$ cat config.mk
export PLATFORM = ihp-sg13g2
export DESIGN_NAME = feature_streamer
export DESIGN_NICKNAME = d
export VERILOG_FILES = /design/src/rtl/feature_stream_pkg.sv /design/src/rtl/stream_skid_fifo.sv /design/src/rtl/feature_streamer.sv
export SDC_FILE = /design/constraint.sdc
export NUM_CORES = 1
export LEC_CHECK = 0
export BUFFER_PORTS_ARGS = -buffer_cell sg13g2_buf_4
export CAP_MARGIN = 10
export CORE_ASPECT_RATIO = 0.9
export CORE_MARGIN = 20
export CORE_UTILIZATION = 60
export DETAILED_ROUTE_END_ITERATION = 6
export GPL_TIMING_DRIVEN = 0
export PLACE_DENSITY = 0.86
export SLEW_MARGIN = 25
export SYNTH_ARGS = -nofsm -noshare
export SYNTH_HDL_FRONTEND = slang
export SYNTH_SLANG_ARGS = --single-unit
$ cat constraint.sdc
create_clock -name clk -period 2.15 [get_ports clk]
set_clock_uncertainty 0.2 [all_clocks]
set_input_delay 0.3225 -clock clk [delete_from_list [all_inputs] [get_ports clk]]
set_output_delay 0.3225 -clock clk [all_outputs]
set_load 0.01 [all_outputs]
$ cat src/rtl/feature_stream_pkg.sv
// Shared types and sizing helpers for the feature streamer.
// Provides the controller state enum, default map geometry, and the helper
// functions that derive group/beat counts and safe field widths from it.
package feature_stream_pkg;

  typedef enum logic [1:0] {IDLE, STREAM, DRAIN, DONE} state_t;

  localparam int DEF_CHANNELS     = 40;
  localparam int DEF_FEATURE_SIZE = 14;

  // Two pixels per group, so a square map holds side*side/2 groups.
  function automatic int groups_of(input int fs);
    return fs * fs / 2;
  endfunction

  function automatic int beats_of(input int fs, input int ch);
    return groups_of(fs) * ch;
  endfunction

  // $clog2(1) is 0; keep every field at least one bit wide.
  function automatic int width_of(input int v);
    return (v > 1) ? $clog2(v) : 1;
  endfunction

endpackage

$ cat src/rtl/stream_skid_fifo.sv
// Two-entry FIFO holding beats between the feature-buffer read and the
// downstream ready/valid handshake.
// Ports: clk, rst_n (async low); push/din write; pop advances head;
// head is the oldest entry, visible combinationally; full/empty/count status.
// Caller never pushes into a full FIFO unless it pops in the same cycle.
module stream_skid_fifo #(
  parameter int W = 8
) (
  input  logic         clk,
  input  logic         rst_n,
  input  logic         push,
  input  logic         pop,
  input  logic [W-1:0] din,
  output logic [W-1:0] head,
  output logic         full,
  output logic         empty,
  output logic [1:0]   count
);

  logic [W-1:0] mem [2];
  logic         wr_ptr, rd_ptr;

  always_ff @(posedge clk or negedge rst_n) begin
    if (!rst_n) begin
      wr_ptr <= 1'b0;
      rd_ptr <= 1'b0;
      count  <= 2'd0;
    end else begin
      if (push) wr_ptr <= ~wr_ptr;
      if (pop)  rd_ptr <= ~rd_ptr;
      count <= count + {1'b0, push} - {1'b0, pop};
    end
  end

  // Payload needs no reset; the empty flag masks it downstream.
  always_ff @(posedge clk) begin
    if (push) mem[wr_ptr] <= din;
  end

  assign head  = mem[rd_ptr];
  assign full  = (count == 2'd2);
  assign empty = (count == 2'd0);

endmodule

$ cat src/rtl/feature_streamer.sv
// Streams a stored feature map from a 1-cycle-latency feature buffer as
// 2-pixel beats (channel fastest, then row-major pixel pairs) with
// ready/valid backpressure.
// Ports: clk, rst_n (async low); start (sampled in IDLE); busy, done (pulse);
// mem_rd_en/mem_rd_addr/mem_rd_data buffer read port; data_out, channel_out,
// valid_out, out_row_idx, out_col_idx beat outputs; ready_in downstream accept.
module feature_streamer
  import feature_stream_pkg::*;
#(
  parameter  int N                = 16,
  parameter  int CHANNELS         = DEF_CHANNELS,
  parameter  int FEATURE_SIZE     = DEF_FEATURE_SIZE,
  parameter  int SPATIAL_PARALLEL = 2,
  localparam int BEATS            = beats_of(FEATURE_SIZE, CHANNELS),
  localparam int AW               = $clog2(BEATS),
  localparam int CW               = width_of(CHANNELS),
  localparam int PW               = $clog2(FEATURE_SIZE)
) (
  input  logic                           clk,
  input  logic                           rst_n,
  input  logic                           start,
  output logic                           busy,
  output logic                           done,
  output logic                           mem_rd_en,
  output logic [AW-1:0]                  mem_rd_addr,
  input  logic [SPATIAL_PARALLEL*N-1:0]  mem_rd_data,
  output logic [SPATIAL_PARALLEL*N-1:0]  data_out,
  output logic [SPATIAL_PARALLEL*CW-1:0] channel_out,
  output logic [SPATIAL_PARALLEL-1:0]    valid_out,
  input  logic                           ready_in,
  output logic [PW-1:0]                  out_row_idx,
  output logic [PW-1:0]                  out_col_idx
);

  typedef struct packed {
    logic [SPATIAL_PARALLEL*N-1:0] data;
    logic [CW-1:0]                 chan;
    logic [PW-1:0]                 row;
    logic [PW-1:0]                 col;
  } beat_t;

  state_t              state, state_nx;
  logic [CW-1:0]       chan;
  logic [PW-1:0]       row, col;
  logic [AW-1:0]       addr;
  logic                inflight;
  logic [CW+2*PW-1:0]  tag_q;
  beat_t               push_beat, head;
  logic                issue, pop, full, empty, room;
  logic [1:0]          count;
  logic                last_chan, last_col;

  assign last_chan = (chan == CW'(CHANNELS - 1));
  assign last_col  = (col == PW'(FEATURE_SIZE - 2));
  assign pop       = !empty && ready_in;

  // room: the FIFO holds nothing once this cycle's pop (if any) completes.
  assign room = (count == {1'b0, pop});

  // Credit: occupancy + in-flight read, net of this cycle's pop, stays < 2.
  // With a read in flight that needs the FIFO to drain to empty; without
  // one it only needs a free slot.
  assign issue = (state == STREAM) && (inflight ? room : (!full || pop));

  always_ff @(posedge clk or negedge rst_n) begin
    if (!rst_n) begin
      state    <= IDLE;
      chan     <= '0;
      row      <= '0;
      col      <= '0;
      addr     <= '0;
      inflight <= 1'b0;
      tag_q    <= '0;
    end else begin
      state    <= state_nx;
      inflight <= issue;
      if (state == IDLE) begin
        chan <= '0;
        row  <= '0;
        col  <= '0;
        addr <= '0;
      end else if (issue) begin
        // Position travels with the read so the output never recomputes it.
        tag_q <= {chan, row, col};
        addr  <= addr + AW'(1);
        if (last_chan) begin
          chan <= '0;
          if (last_col) begin
            col <= '0;
            row <= row + PW'(1);
          end else begin
            col <= col + PW'(2);
          end
        end else begin
          chan <= chan + CW'(1);
        end
      end
    end
  end

  always_comb begin
    state_nx = state;
    case (state)
      IDLE:    if (start) state_nx = STREAM;
      STREAM:  if (issue && addr == AW'(BEATS - 1)) state_nx = DRAIN;
      DRAIN:   if (!inflight && room) state_nx = DONE;
      DONE:    state_nx = IDLE;
      default: state_nx = IDLE;
    endcase
  end

  assign busy        = (state == STREAM) || (state == DRAIN);
  assign done        = (state == DONE);
  assign mem_rd_en   = issue;
  assign mem_rd_addr = addr;
  assign push_beat   = {mem_rd_data, tag_q};

  stream_skid_fifo #(.W($bits(beat_t))) u_fifo (
    .clk   (clk),
    .rst_n (rst_n),
    .push  (inflight),
    .pop   (pop),
    .din   (push_beat),
    .head  (head),
    .full  (full),
    .empty (empty),
    .count (count)
  );

  // Outputs read zero whenever no beat is presented.
  assign data_out    = empty ? '0 : head.data;
  assign out_row_idx = empty ? '0 : head.row;
  assign out_col_idx = empty ? '0 : head.col;

  for (genvar l = 0; l < SPATIAL_PARALLEL; l++) begin : g_lane
    assign valid_out[l]            = !empty;
    assign channel_out[l*CW +: CW] = empty ? '0 : head.chan;
  end

endmodule

==> Word level (Yosys, flattened, before mapping) <==
Memory sizes are Yosys's and may differ from the RTL's.
Cells that the tools add are included.
{ "totals": {"register_bits": 47, "latchBits": 0, "mem_bits_rw": 92, "rom_bits": 0, "inputBits": 36, "out_inout_bits": 69, "wordCells": 73, "mem_count": 1} }
{ "classes": {"n_addsub": 6, "mul": 0, "n_div": 0, "order_cmp": 0, "n_eq_ne": 11, "shift": 0, "mux": 24, "bitwise": 3, "n_reduce_logical": 18} }
{ "mem_list": {"columns": ["name", "words", "word_bits", "read_ports", "rd_clocked_by_memory_dff", "wr", "line_no", "text"], "rows": [
  ["u_fifo.mem", 2, 46, 1, 0, 1, "stream_skid_fifo.sv:20", "logic [W-1:0] mem [2];"]
]} }
{ "op_table": {"columns": ["op", "n"], "rows": [
  ["4-bit 2-to-1 mux", 10],
  ["32-bit 2-to-1 mux", 1],
  ["12-bit 2-to-1 mux", 2],
  ["6-bit 2-to-1 mux", 4],
  ["12-bit by 1-bit adder with 12-bit output (second input constant)", 1],
  ["12-bit == test (second input constant)", 1],
  ["2-bit case mux with 4 select lines", 1],
  ["6-bit by 1-bit adder with 6-bit output (second input constant)", 1],
  ["2-bit == test (second input constant)", 3],
  ["6-bit == test (second input constant)", 1],
  ["2-bit 2-to-1 mux", 3],
  ["2-bit inequality test (second input constant)", 3],
  ["3-bit AND reduction", 2],
  ["2-bit nonzero test", 3],
  ["4-bit by 1-bit adder with 4-bit output (second input constant)", 1],
  ["4-bit by 2-bit adder with 4-bit output (second input constant)", 1],
  ["4-bit == test (second input constant)", 1],
  ["1-bit logical AND", 4],
  ["2-bit zero test", 2],
  ["2-bit AND reduction", 2],
  ["1-bit zero test", 3],
  ["1-bit 2-to-1 mux", 3],
  ["1-bit NOT", 3],
  ["2-bit by 1-bit adder with 2-bit output", 1],
  ["4 further kinds", 5]
]} }

==> Depth between registers and ports, before layout <==
Gate-level depths: netlist of run 1.
{ "depth": {"depth_word": 9, "mapped_depth": 7, "mapped_depth_nobuf": 4} }

==> Modules after synthesis <==
From an unflattened synthesis of run 1, not the netlist that was laid out.
{ "unflattened": {"hier_cells": 532, "area_unflattened_um2": 12172.8} }
{ "modules_own_cells": {"columns": ["mod", "n_inst", "cells_per_inst", "area_per_inst_um2", "seq_area_each_um2"], "rows": [
  ["stream_skid_fifo", 1, 262, 7785.6, 4702.9],
  ["feature_streamer", 1, 270, 4387.2, 2008.5]
]} }

==> Worst setup path after synthesis of run 1 <==
Ideal clock, no wire load.
{ "synth_path": {"kind": "reg2reg", "startpoint": "register state[0]", "endpoint": "register row[3]", "setup_time_ps": 122, "arrival_ps": 1073, "required_time_ps": 1828, "slack_ps": 755, "stages_incl_launch_ff": 8, "n_path_buf": 3, "synth_period_minus_slack_ps": 1395, "cell_sequence": "dfrbpq_1 buf_8 nor2b_2 buf_8 nand4_1 buf_4 nor4_2 mux2_1"} }
{ "synth_via": {"elab_chain_len": 4, "word_cells_on_any_way": 8, "cone_classes": "1 x eq/ne; 1 x mux; 6 x reduce/logical"} }
{ "synth_lines": {"columns": ["item", "line_no", "text"], "rows": [
  ["start, declared", "feature_streamer.sv:42", "state_t state, state_nx;"],
  ["start signal, assigned", "feature_streamer.sv:75", "state <= state_nx;"],
  ["2-bit by 1-bit == test with 1-bit output", "feature_streamer.sv:63", "assign issue = (state == STREAM) && (inflight ? room : (!full || pop));"],
  ["1-bit logical AND", "feature_streamer.sv:63", null],
  ["2-bit nonzero test (no source line)", null, null],
  ["3-bit AND reduction (no source line)", null, null],
  ["end signal, assigned", "feature_streamer.sv:90", "row <= row + PW'(1);"],
  ["end, declared", "feature_streamer.sv:44", "logic [PW-1:0] row, col;"]
]} }
Parallel ways exist; a longest one is shown, timed or not.
A chain may end at the register's enable or synchronous reset.

==> Worst setup path in the final report of run 1 <==
{ "layout_path": {"startpoint": "register u_fifo.count[1]", "endpoint": "output port mem_rd_en"} }
{ "layout_via": {"elab_chain_len": 6, "word_cells_on_any_way": 9, "cone_classes": "2 x eq/ne; 1 x mux; 6 x reduce/logical"} }
{ "layout_lines": {"columns": ["item", "line_no", "text"], "rows": [
  ["start, declared", "stream_skid_fifo.sv:17", "output logic [1:0] count"],
  ["start signal, assigned", "stream_skid_fifo.sv:31", "count <= count + {1'b0, push} - {1'b0, pop};"],
  ["2-bit zero test", "stream_skid_fifo.sv:42", "assign empty = (count == 2'd0);"],
  ["1-bit zero test", "feature_streamer.sv:55", "assign pop = !empty && ready_in;"],
  ["1-bit logical AND", "feature_streamer.sv:55", null],
  ["2-bit by 1-bit == test with 1-bit output / 1-bit logical OR (equally long branches)", "feature_streamer.sv:58, feature_streamer.sv:63", null],
  ["1-bit 2-to-1 mux (*)", "feature_streamer.sv:63", null],
  ["1-bit logical AND (*)", "feature_streamer.sv:63", null],
  ["end, declared", "feature_streamer.sv:24", "output logic mem_rd_en,"]
]} }
Every way passes the cells marked *; elsewhere a longest branch is shown, timed or not.

==> results of run 1 <==
cell usage in the layout (no fill, tap or decap), drive strengths merged, types with 3 or more instances in the layout:
cell,count
mux2,121
o21ai,6
nor4,8
nand2,56
a21o,3
dfrbpq,135
nand4,8
or4,3
nor2,27
a21oi,52
dlygate4sd3,32
nand3,10
tiehi,90
nor3,4
and2,7
xor2,3
buf,250
nand2b,51
inv,23
nor2b,15
state kept, by name (all words and copies together) (netlist names):
name,flops
chan,6
col,3
inflight,1
mem_rd_addr,12
row,4
state,2
tag_q,13
u_fifo.count,2
u_fifo.mem,90
u_fifo.rd_ptr,1
u_fifo.wr_ptr,1
routing by layer:
metal   GRT usage, %  routed length, um  vias up
Metal1             -                  -     2678
Metal2          34.4              17000     2818
Metal3          16.6              11400      282
Metal4          1.05               1880        4
Metal5             0                  5        -
worst register-to-register path, delay by kind of cell (launching register included):
family | cells | stage delay (ps)
and+or+nand+nor | 1 | 150
buffers and inverters | 6 | 1070
DFF | 1 | 180
muxes | 1 | 230
synth_stat cells:
master and count:
dfrbpq_1 135, a22oi_1 1, or2_1 1, o21ai_1 6, a221oi_1 2, or4_1 3, buf_2 11, tiehi 1
nand4_1 8, nand3_1 10, nor2b_1 14, inv_1 16, buf_1 36, xor2_1 3, and3_1 1, nor2_1 27
nor4_2 4, nand2_1 56, or3_1 2, nor2b_2 1, buf_8 2, buf_4 3, a21oi_1 52, nor4_1 4
nor3_1 4, nand3b_1 2, and2_1 7, a21o_1 3, tielo 1, mux2_1 121, and4_1 2, nand2b_1 51
final timing paths:
check | start | to | slack, ps | depth (start not counted)
worst min register to register | u_fifo.wr_ptr | u_fifo.wr_ptr | 100 | 1
max in group asynchronous | rst_n | u_fifo.count[1] | 1240 | 3
worst max register to register | inflight | u_fifo.mem[0][21] | 200 | 8
min in group asynchronous | rst_n | mem_rd_addr[1] | 200 | 2
worst min-delay path | ready_in | u_fifo.count[0] | 50 | 4
worst max-delay path | u_fifo.count[1] | mem_rd_en | 90 | 8
logic make-up (layout without fill, tap and decap cells):
logic type	after synthesis	count (layout)
flops	135	135
other cells	2	91
compound gates	64	64
mux	121	121
simple gates	197	197
buf+inv	68	305
xor+xnor	3	3
what timing repair did:
action | in CTS | in global routing
resized for setup | 13 | 15
hold buffers | 32 | 0
setup buffers | 1 | 0
endpoints found under the setup margin | 41 | 44
endpoints found under the hold margin | 64 | 0
final cells by class:
type | instances | area (um^2) | share of cell area, %
Clock buffer | 49 | 1500 | 9.17
Inverter | 16 | 87.1 | 0.531
Sequential cell | 135 | 6610 | 40.3
Buffer | 52 | 466 | 2.84
Multi-Input combinational cell | 385 | 4620 | 28.2
Timing Repair Buffer | 181 | 2410 | 14.7
Clock inverter | 7 | 38.1 | 0.232
Tie cell | 91 | 660 | 4.03
through the flow:
stage,setup WS (ps),instance area (um^2),utilization (%)
after global routing,1.56,16400,86.6
after floorplan,755,12400,-
after detailed placement,48.9,14200,75.2
final,86.9,16400,86.6
after CTS,3.08,16300,86.3
after global placement,469,13900,73.4
power by group through the flow:
| stage | logic, mW | registers, mW | clock network, mW |
|---|---|---|---|
| CTS | 4.12 | 5.13 | 3.15 |
| global placement | 3.66 | 5.07 | 0 |
| detailed placement | 3.92 | 5.13 | 0 |
| global route | 4.57 | 5.23 | 3.29 |
| finish | 4.29 | 5.17 | 3.18 |
| floorplan | 2.32 | 5.01 | 0 |
==> run_results.csv, run 1 <==
group,metric,value,unit
outcome,run_status,"finished with violations",
outcome,violations,"max-fanout violations",
min_path,hold_class,"input port to register",
sta,min_period,2060,ps
floorplan,die_h,173,um
logic_synthesis,largest_area_contributor_in_the_netlist,"dfrbpq_1",
route,drt-total-wl,30300,um
clocking,clk-insertion-delay-late,360,ps
grt,via_count_of_the_first_global_routing_pass,5968,
critical_path,setup.worst_path.end_class,"output pin",
sta,setup_viol,0,
logic_synthesis,synthCells,590,
critical_path,critPathArrivalTime,1540,ps
sta,worstMarginPinSlew,294,ps
finish,post_route_cells_drive_above_1_share,21.1,%
critical_path,timing.critical_path.max_delay_family,"buffers and inverters",
clocking,number_of_levels_the_h_tree_was_split_into,5,
floorplan,fp.dieArea,32400,um^2
power,total_power,12.6,mW
critical_path,critPathMaxStageDelay,180,ps
finish,num-nets-final,947,
logic_synthesis,synth_seq_area_share,56.2,%
logic_synthesis,post_synth_mux_area_share,18.7,%
critical_path,worst_path_most_repeated_cell,"buf_2",
placed_design,gp_congestion,0.554,
sta,layout_worst_path_cycle_share,96.0,%
sta,number_of_max_fanout_violations_in_the_final_report,1,
power,power_density,771,nW/um^2
clocking,ctsLongestPathBuffers,3,
finish,antenna_cells,0,
logic_synthesis,yosys.area.top_type_share,56.2,%
critical_path,path_cells,"buf_2, buf_2, mux2_1, a221oi_1, buf_2, buf_2, buf_4, buf_4",
sta,hold_ws,45.7,ps
finish,fillers,502,
clocking,tritoncts_num_sinks,135,
logic_synthesis,netlist_top_cells_area,"dfrbpq_1 (56%), mux2_1 (19%), a21oi_1 (4.0%)",
floorplan,design.core.area,18900,um^2
critical_path,crit_path_start_kind,"register",
placed_design,dpl.cell_count,827,
critical_path,cell_with_the_biggest_individual_delay_on_the_critical_path,"mux2_1",
logic_synthesis,synthesis.area,11800,um^2
power,static-leakage-power,341,nW
clocking,tritoncts,"done",
route,drt_first_iter_violations,450,
grt,globalRouteTotalUtil,12.4,%
finish,area.growth.synth_to_final,39.4,%
floorplan,floorplan.rows,34,
floorplan,floorplan.tapcells,0,
floorplan,number_of_primary_i_o_pins,105,
grt,grt_max_degree,17,
sta,finalHoldViolCount,0,
job,cap_viol_max_count,0,
sta,max_frequency,485,MHz
route,via_per_inst,6.31,
route,detailedRoute.firstPassIterationCount,5,
grt,grt_pass1_wl,45900,um
critical_path,critical_path.n_buffers_inverters,6,
logic_synthesis,yosysWarnings,1,
power,net-switching-power,3.41,mW
power,power_report.internal_total,9.23,mW
power,p_sw_share,27.0,%
logic_synthesis,synthesis.area_per_instance,19.9,um^2
route,detail-route-antenna-nets,0,
power,comb_power_share,33.9,%
route,remaining_drc_errors,0,
route,vias,5782,
floorplan,fp.dieW,188,um
logic_synthesis,post_synthesis_share_of_cell_area_spent_on_and_or_nand_and_nor_gates,14.9,%
placed_design,dp_hpwl,18300,um
logic_synthesis,synth_compound_area_share,5.13,%
logic_synthesis,netlist-cell-type-count,32,
power,clock_power_share,25.2,%
sta,setup_tns,0,ps
critical_path,crit_path_max_fanout,8,
critical_path,setup.worst_path.class,"register to output pin",
placed_design,port-buffer-count,103,
clocking,cts_made_buffers,49,
sta,timing.max_slew.rel_slack,88.3,%
grt,antenna_found_initial,0,
clocking,root_buf_cell,"buf_8",
logic_synthesis,yosys.area_share.xor_xnor,0.370,%
route,detail_route.wl_per_cell,33.1,um
critical_path,critPathRequiredTime,1630,ps
grt,globalRouteOverflowTotal,0,
floorplan,starting_density_of_the_core,62.1,%
sta,final_max_slew_viol_count,0,
logic_synthesis,synth_seq_cells,135,
power,sequentialPowerShare,40.9,%
logic_synthesis,synth_comb_area_leader,"multiplexers",
sta,grt_setup_unrepaired,"no",
finish,final_cells,916,
clocking,cts.clk_slew.worst_paths,20,ps
power,ir_drop,11.8,mV
No activity file was read; power rests on OpenSTA's default activity.
==> inputs of run 2 (changes only) <==
CORE_MARGIN = not set   (was 20)
==> run_results.csv, run 2 (synthesis gave the netlist of run 1 again) <==
group,metric,value,unit
floorplan,die_h,168,um
route,drt-total-wl,29500,um
sta,min_period,2090,ps
critical_path,reg2regPathDepth,8,
sta,layout_worst_path_cycle_share,97.3,%
finish,fillers,512,
sta,layout_setup_ws,57.7,ps
route,vias,5717,
floorplan,number_of_primary_i_o_pins,105,
clocking,clk-insertion-delay-late,360,ps
critical_path,critPathArrivalTime,1570,ps
grt,gr-usage-metal3,16.7,%
finish,sequential_cell_area,6610,um^2
critical_path,crit_path_max_fanout,8,
grt,via_count_of_the_first_global_routing_pass,5766,
route,via_per_inst,6.24,
power,total_power,12.6,mW
clocking,ctsLongestPathBuffers,3,
finish,num-nets-final,947,
clocking,cts_made_buffers,49,
finish,final_cells,916,
outcome,run_status,"finished with violations",
finish,mostFrequentLayoutCells,"dfrbpq_1 (135), mux2_1 (121), buf_4 (114), tiehi (90), buf_1 (66)",
clocking,tritoncts,"done",
finish,layout.cell_area.non_filler,16400,um^2
finish,antenna_cells,0,
finish,layout.cells.most_common,"dfrbpq_1",
placed_design,preCtsSetupSlack,111,ps
floorplan,fp.dieArea,30700,um^2
finish,area.growth.synth_to_final,39.4,%
grt,global_route.usage.metal4,1.42,%
sta,timing.max_slew.rel_slack,89.2,%
floorplan,starting_density_of_the_core,62.1,%
finish,post_route_cells_drive_above_1_share,20.9,%
critical_path,source_of_the_worst_register_to_register_timing_path,"inflight",
placed_design,gp_congestion,0.468,
route,remaining_drc_errors,0,
outcome,violations,"max-fanout violations",
critical_path,setup.worst_path.class,"register to output pin",
grt,globalRouteOverflowTotal,0,
sta,hold_ws,34.0,ps
finish,largest_register_ff_count,90,
min_path,min-delay-start,"start",
floorplan,floorplan.tapcells,0,
critical_path,reg2reg_slack,220,ps
floorplan,floorplan.rows,34,
grt,global_route.usage.metal2,35.7,%
route,detail_route.wl_per_cell,32.2,um
sta,setup_viol,0,
grt,grt_busiest_layer,"Metal2",
grt,antenna_found_initial,0,
route,detail-route-antenna-nets,0,
min_path,endpoint_of_the_worst_hold_timing_path,"state[0]",
placed_design,dp_hpwl,17500,um
power,power_density,769,nW/um^2
critical_path,crit_path_start_kind,"register",
finish,multi_input_area,4610,um^2
placed_design,port-buffer-count,103,
grt,globalRouteTotalUtil,12.9,%
clocking,cts.clk_slew.worst_paths,30,ps
critical_path,regToRegEndpoint,"u_fifo.mem[0][2]",
clocking,tritoncts_num_sinks,135,
placed_design,post_dp_cell_area,14200,um^2
power,ir_drop,8.43,mV
route,detailedRoute.firstPassIterationCount,5,
sta,finalHoldViolCount,0,
sta,max_frequency,478,MHz
floorplan,fp.dieW,183,um
min_path,hold_class,"input port to register",
finish,largest_register,"u_fifo.mem",
placed_design,dpl.cell_count,827,
power,static-leakage-power,336,nW
clocking,root_buf_cell,"buf_8",
clocking,number_of_levels_the_h_tree_was_split_into,5,
sta,final_max_slew_viol_count,0,
min_path,worst_hold_path.num_cells,4,
grt,grt_max_degree,17,
grt,grt_pass1_wl,44400,um
sta,number_of_max_fanout_violations_in_the_final_report,1,
job,cap_viol_max_count,0,
sta,worstMarginPinSlew,270,ps
critical_path,setup.worst_path.end_class,"output pin",
critical_path,critPathRequiredTime,1630,ps
floorplan,design.core.area,18900,um^2
route,drt_first_iter_violations,445,
==> run 2: routing by layer <==
layer | up-vias | routed length (um)
Metal1 | 2675 | -
Metal2 | 2725 | 16200
Metal3 | 307 | 10900
Metal4 | 10 | 2350
Metal5 | - | 79
==> run 2: worst max path at each step <==
| stage | start | endpoint | slack [ps] | cells past startpoint |
|---|---|---|---|---|
| finish | u_fifo.count[1] | data_out[16] | 60 | 9 |
| CTS | u_fifo.count[1] | channel_out[9] | 2 | 10 |
| global route | u_fifo.count[1] | data_out[16] | -30 | 9 |
| global placement | u_fifo.count[1] | channel_out[8] | 480 | 7 |
| detailed placement | u_fifo.count[1] | channel_out[8] | 110 | 10 |
| floorplan | state[0] | row[3] | 760 | 7 |
==> run 2: worst max-delay path, stage by stage, from the launching register on <==
cell      delay, ps
dfrbpq_1        180
buf_2            90
buf_2           110
nor2_1          100
buf_2           130
buf_4           150
buf_1           140
buf_4           150
a21oi_1          60
buf_4           100
==> run 2: metrics by stage <==
step / TNS, ps / utilization (%)
detailed placement: 0 / 75.2
CTS: 0 / 86.3
global route: -185 / 86.6
floorplan: 0 / -
global placement: 0 / 73.4
finish: 0 / 86.6
==> run 2: cell type report <==
| type | instances | area share [%] |
|---|---|---|
| Buffer | 52 | 2.83 |
| Clock buffer | 49 | 9.17 |
| Clock inverter | 7 | 0.232 |
| Inverter | 16 | 0.531 |
| Multi-Input combinational cell | 385 | 28.1 |
| Sequential cell | 135 | 40.3 |
| Tie cell | 91 | 4.03 |
| Timing Repair Buffer | 181 | 14.8 |
==> run 2: repair_timing <==
action	4_1_cts	5_1_grt
hold buffers	32	0
resized for setup	11	17
endpoints found under the setup margin	39	49
endpoints found under the hold margin	64	0
setup buffers	1	0
==> run 2: power by group <==
group          internal [mW]  switching [mW]
registers               4.73           0.448
clock network           2.21           0.981
logic                   2.29            1.95
total                   9.23            3.38
==> inputs of run 3 (changes only) <==
clock period = 2.6 ns   (was 2.15 ns; I/O delays follow)
==> run_results.csv, run 3 (synthesis gave the netlist of run 1 again) <==
group,metric,value,unit
outcome,run_status,"finished with violations",
outcome,violations,"max-fanout violations",
route,routed-wl-metal3,9830,um
floorplan,die_h,168,um
critical_path,reg2reg_slack,730,ps
route,detail-route-antenna-nets,0,
clocking,ctsLongestPathBuffers,3,
sta,min_period,2410,ps
floorplan,fp.dieArea,30700,um^2
critical_path,critPathArrivalTime,1820,ps
route,drt-total-wl,24700,um
critical_path,setup.worst_path.end_class,"output pin",
sta,final_max_slew_viol_count,0,
grt,via_count_of_the_first_global_routing_pass,5405,
clocking,root_buf_cell,"buf_8",
floorplan,floorplan.tapcells,0,
route,remaining_drc_errors,0,
grt,grt_pass1_wl,38600,um
power,total_power,10.1,mW
sta,number_of_max_fanout_violations_in_the_final_report,1,
grt,globalRouteOverflowTotal,0,
critical_path,critPathRequiredTime,2010,ps
grt,antenna_found_initial,0,
floorplan,starting_density_of_the_core,62.1,%
sta,setup_viol,0,
floorplan,fp.dieW,183,um
finish,antenna_cells,0,
power,ir_drop,3.71,mV
finish,layout.cells.most_common,"dfrbpq_1",
clocking,cts_setup_buffers,0,
floorplan,floorplan.rows,34,
clocking,number_of_levels_the_h_tree_was_split_into,5,
sta,setup_tns,0,ps
floorplan,number_of_primary_i_o_pins,105,
placed_design,gp_congestion,0.468,
finish,final_core_util,83.6,%
clocking,clk-insertion-delay-late,360,ps
finish,area.growth.synth_to_final,34.5,%
finish,post_route_cells_drive_above_1_share,19.6,%
sta,hold_ws,25.2,ps
route,via_per_inst,5.88,
min_path,worst_hold_path.num_cells,2,
clocking,cts_made_buffers,49,
sta,grt_setup_unrepaired,"no",
floorplan,design.core.area,18900,um^2
placed_design,port-buffer-count,103,
route,detailroute.wirelength.metal4,693,um
critical_path,setup.worst_path.class,"register to output pin",
finish,fillers,616,
route,detailedRoute.firstPassIterationCount,4,
sta,timing.max_slew.rel_slack,89.6,%
min_path,min-delay-start,"mem_rd_data[5]",
route,wirelength_metal2,14200,um
power,power_report.internal_total,7.54,mW
power,p_sw_share,25.4,%
min_path,hold_class,"input port to register",
route,detail_route.wl_per_cell,27.9,um
critical_path,reg2regPathDepth,8,
finish,mostFrequentLayoutCells,"dfrbpq_1 (135), mux2_1 (121), buf_4 (106), tiehi (90), buf_1 (80)",
placed_design,dp_hpwl,17500,um
sta,layout_worst_path_cycle_share,92.8,%
power,static-leakage-power,346,nW
power,net-switching-power,2.56,mW
finish,largest_register,"u_fifo.mem",
power,clock_power_share,25.7,%
job,cap_viol_max_count,0,
sta,max_frequency,414,MHz
critical_path,source_of_the_worst_register_to_register_timing_path,"inflight",
critical_path,regToRegEndpoint,"u_fifo.mem[0][26]",
clocking,cts.clk_slew.worst_paths,30,ps
power,power_density,638,nW/um^2
sta,worstMarginPinSlew,260,ps
power,comb_power_share,32.4,%
critical_path,crit_path_max_fanout,8,
clocking,tritoncts,"done",
sta,finalHoldViolCount,0,
route,vias,5212,
grt,grt_max_degree,17,
power,sequentialPowerShare,41.9,%
min_path,endpoint_of_the_worst_hold_timing_path,"u_fifo.mem[0][19]",
grt,globalRouteTotalUtil,10.9,%
finish,num-nets-final,917,
critical_path,crit_path_start_kind,"register",
clocking,tritoncts_num_sinks,135,
route,drt_first_iter_violations,363,
finish,largest_register_ff_count,90,
run 3: worst max-delay path, cell delays in order (launching register included):
cell and delay (ps):
dfrbpq_1 160, buf_2 70, buf_1 130, nor2_1 110, buf_1 150, buf_2 180
buf_1 160, buf_1 230, a21oi_1 100, buf_1 90, buf_4 70
run 3: worst max path at each step:
stage                     slack (ps)             from              end
after floorplan                 1180  u_fifo.count[1]   channel_out[6]
after CTS                         50  u_fifo.count[1]   channel_out[9]
after global routing              10  u_fifo.count[1]  channel_out[10]
after global placement           860  u_fifo.count[1]   channel_out[8]
after detailed placement         490  u_fifo.count[1]   channel_out[8]
final                            190  u_fifo.count[1]   channel_out[6]
run 3: power by group through the flow:
stage	combinational [mW]	sequential [mW]	clock (mW)
final	3.27	4.24	2.60
after global routing	3.55	4.30	2.71
after CTS	3.29	4.24	2.60
after detailed placement	3.22	4.25	0
after global placement	3.01	4.20	0
after floorplan	1.92	4.14	0
run 3: final cells by class:
type / instances / area (um^2) / share of cell area, %
sequential: 135 / 6610 / 41.8
multi-input combinational: 385 / 4600 / 29.1
timing repair buffer: 151 / 1870 / 11.8
clock buffer: 49 / 1500 / 9.50
tie: 91 / 660 / 4.17
buffer: 52 / 452 / 2.85
inverter: 16 / 87.1 / 0.550
clock inverter: 7 / 38.1 / 0.241
run 3: metal layers:
metal | vias up | GRT usage [%] | share of wire [%]
Metal4 | 2 | 0.146 | 2.8
Metal5 | - | 0 | 0.020
Metal2 | 2457 | 30.0 | 57
Metal3 | 138 | 15.3 | 40
Metal1 | 2615 | - | -
run 3: what timing repair did:
item                       in CTS  in global routing
hold endpoints to repair        0                  3
hold buffers                    0                  3
setup endpoints to repair       0                  8
resized for setup               0                  1
run 3: per-stage QoR:
stage          worst slack, ps  cell area, um^2  instances
2_1_floorplan             1180            12400        679
3_3_place_gp               860            13900        782
3_5_place_dp               494            14200        827
4_1_cts                   53.5            15800        883
5_1_grt                   13.2            15800        886
6_report                   186            15800        886
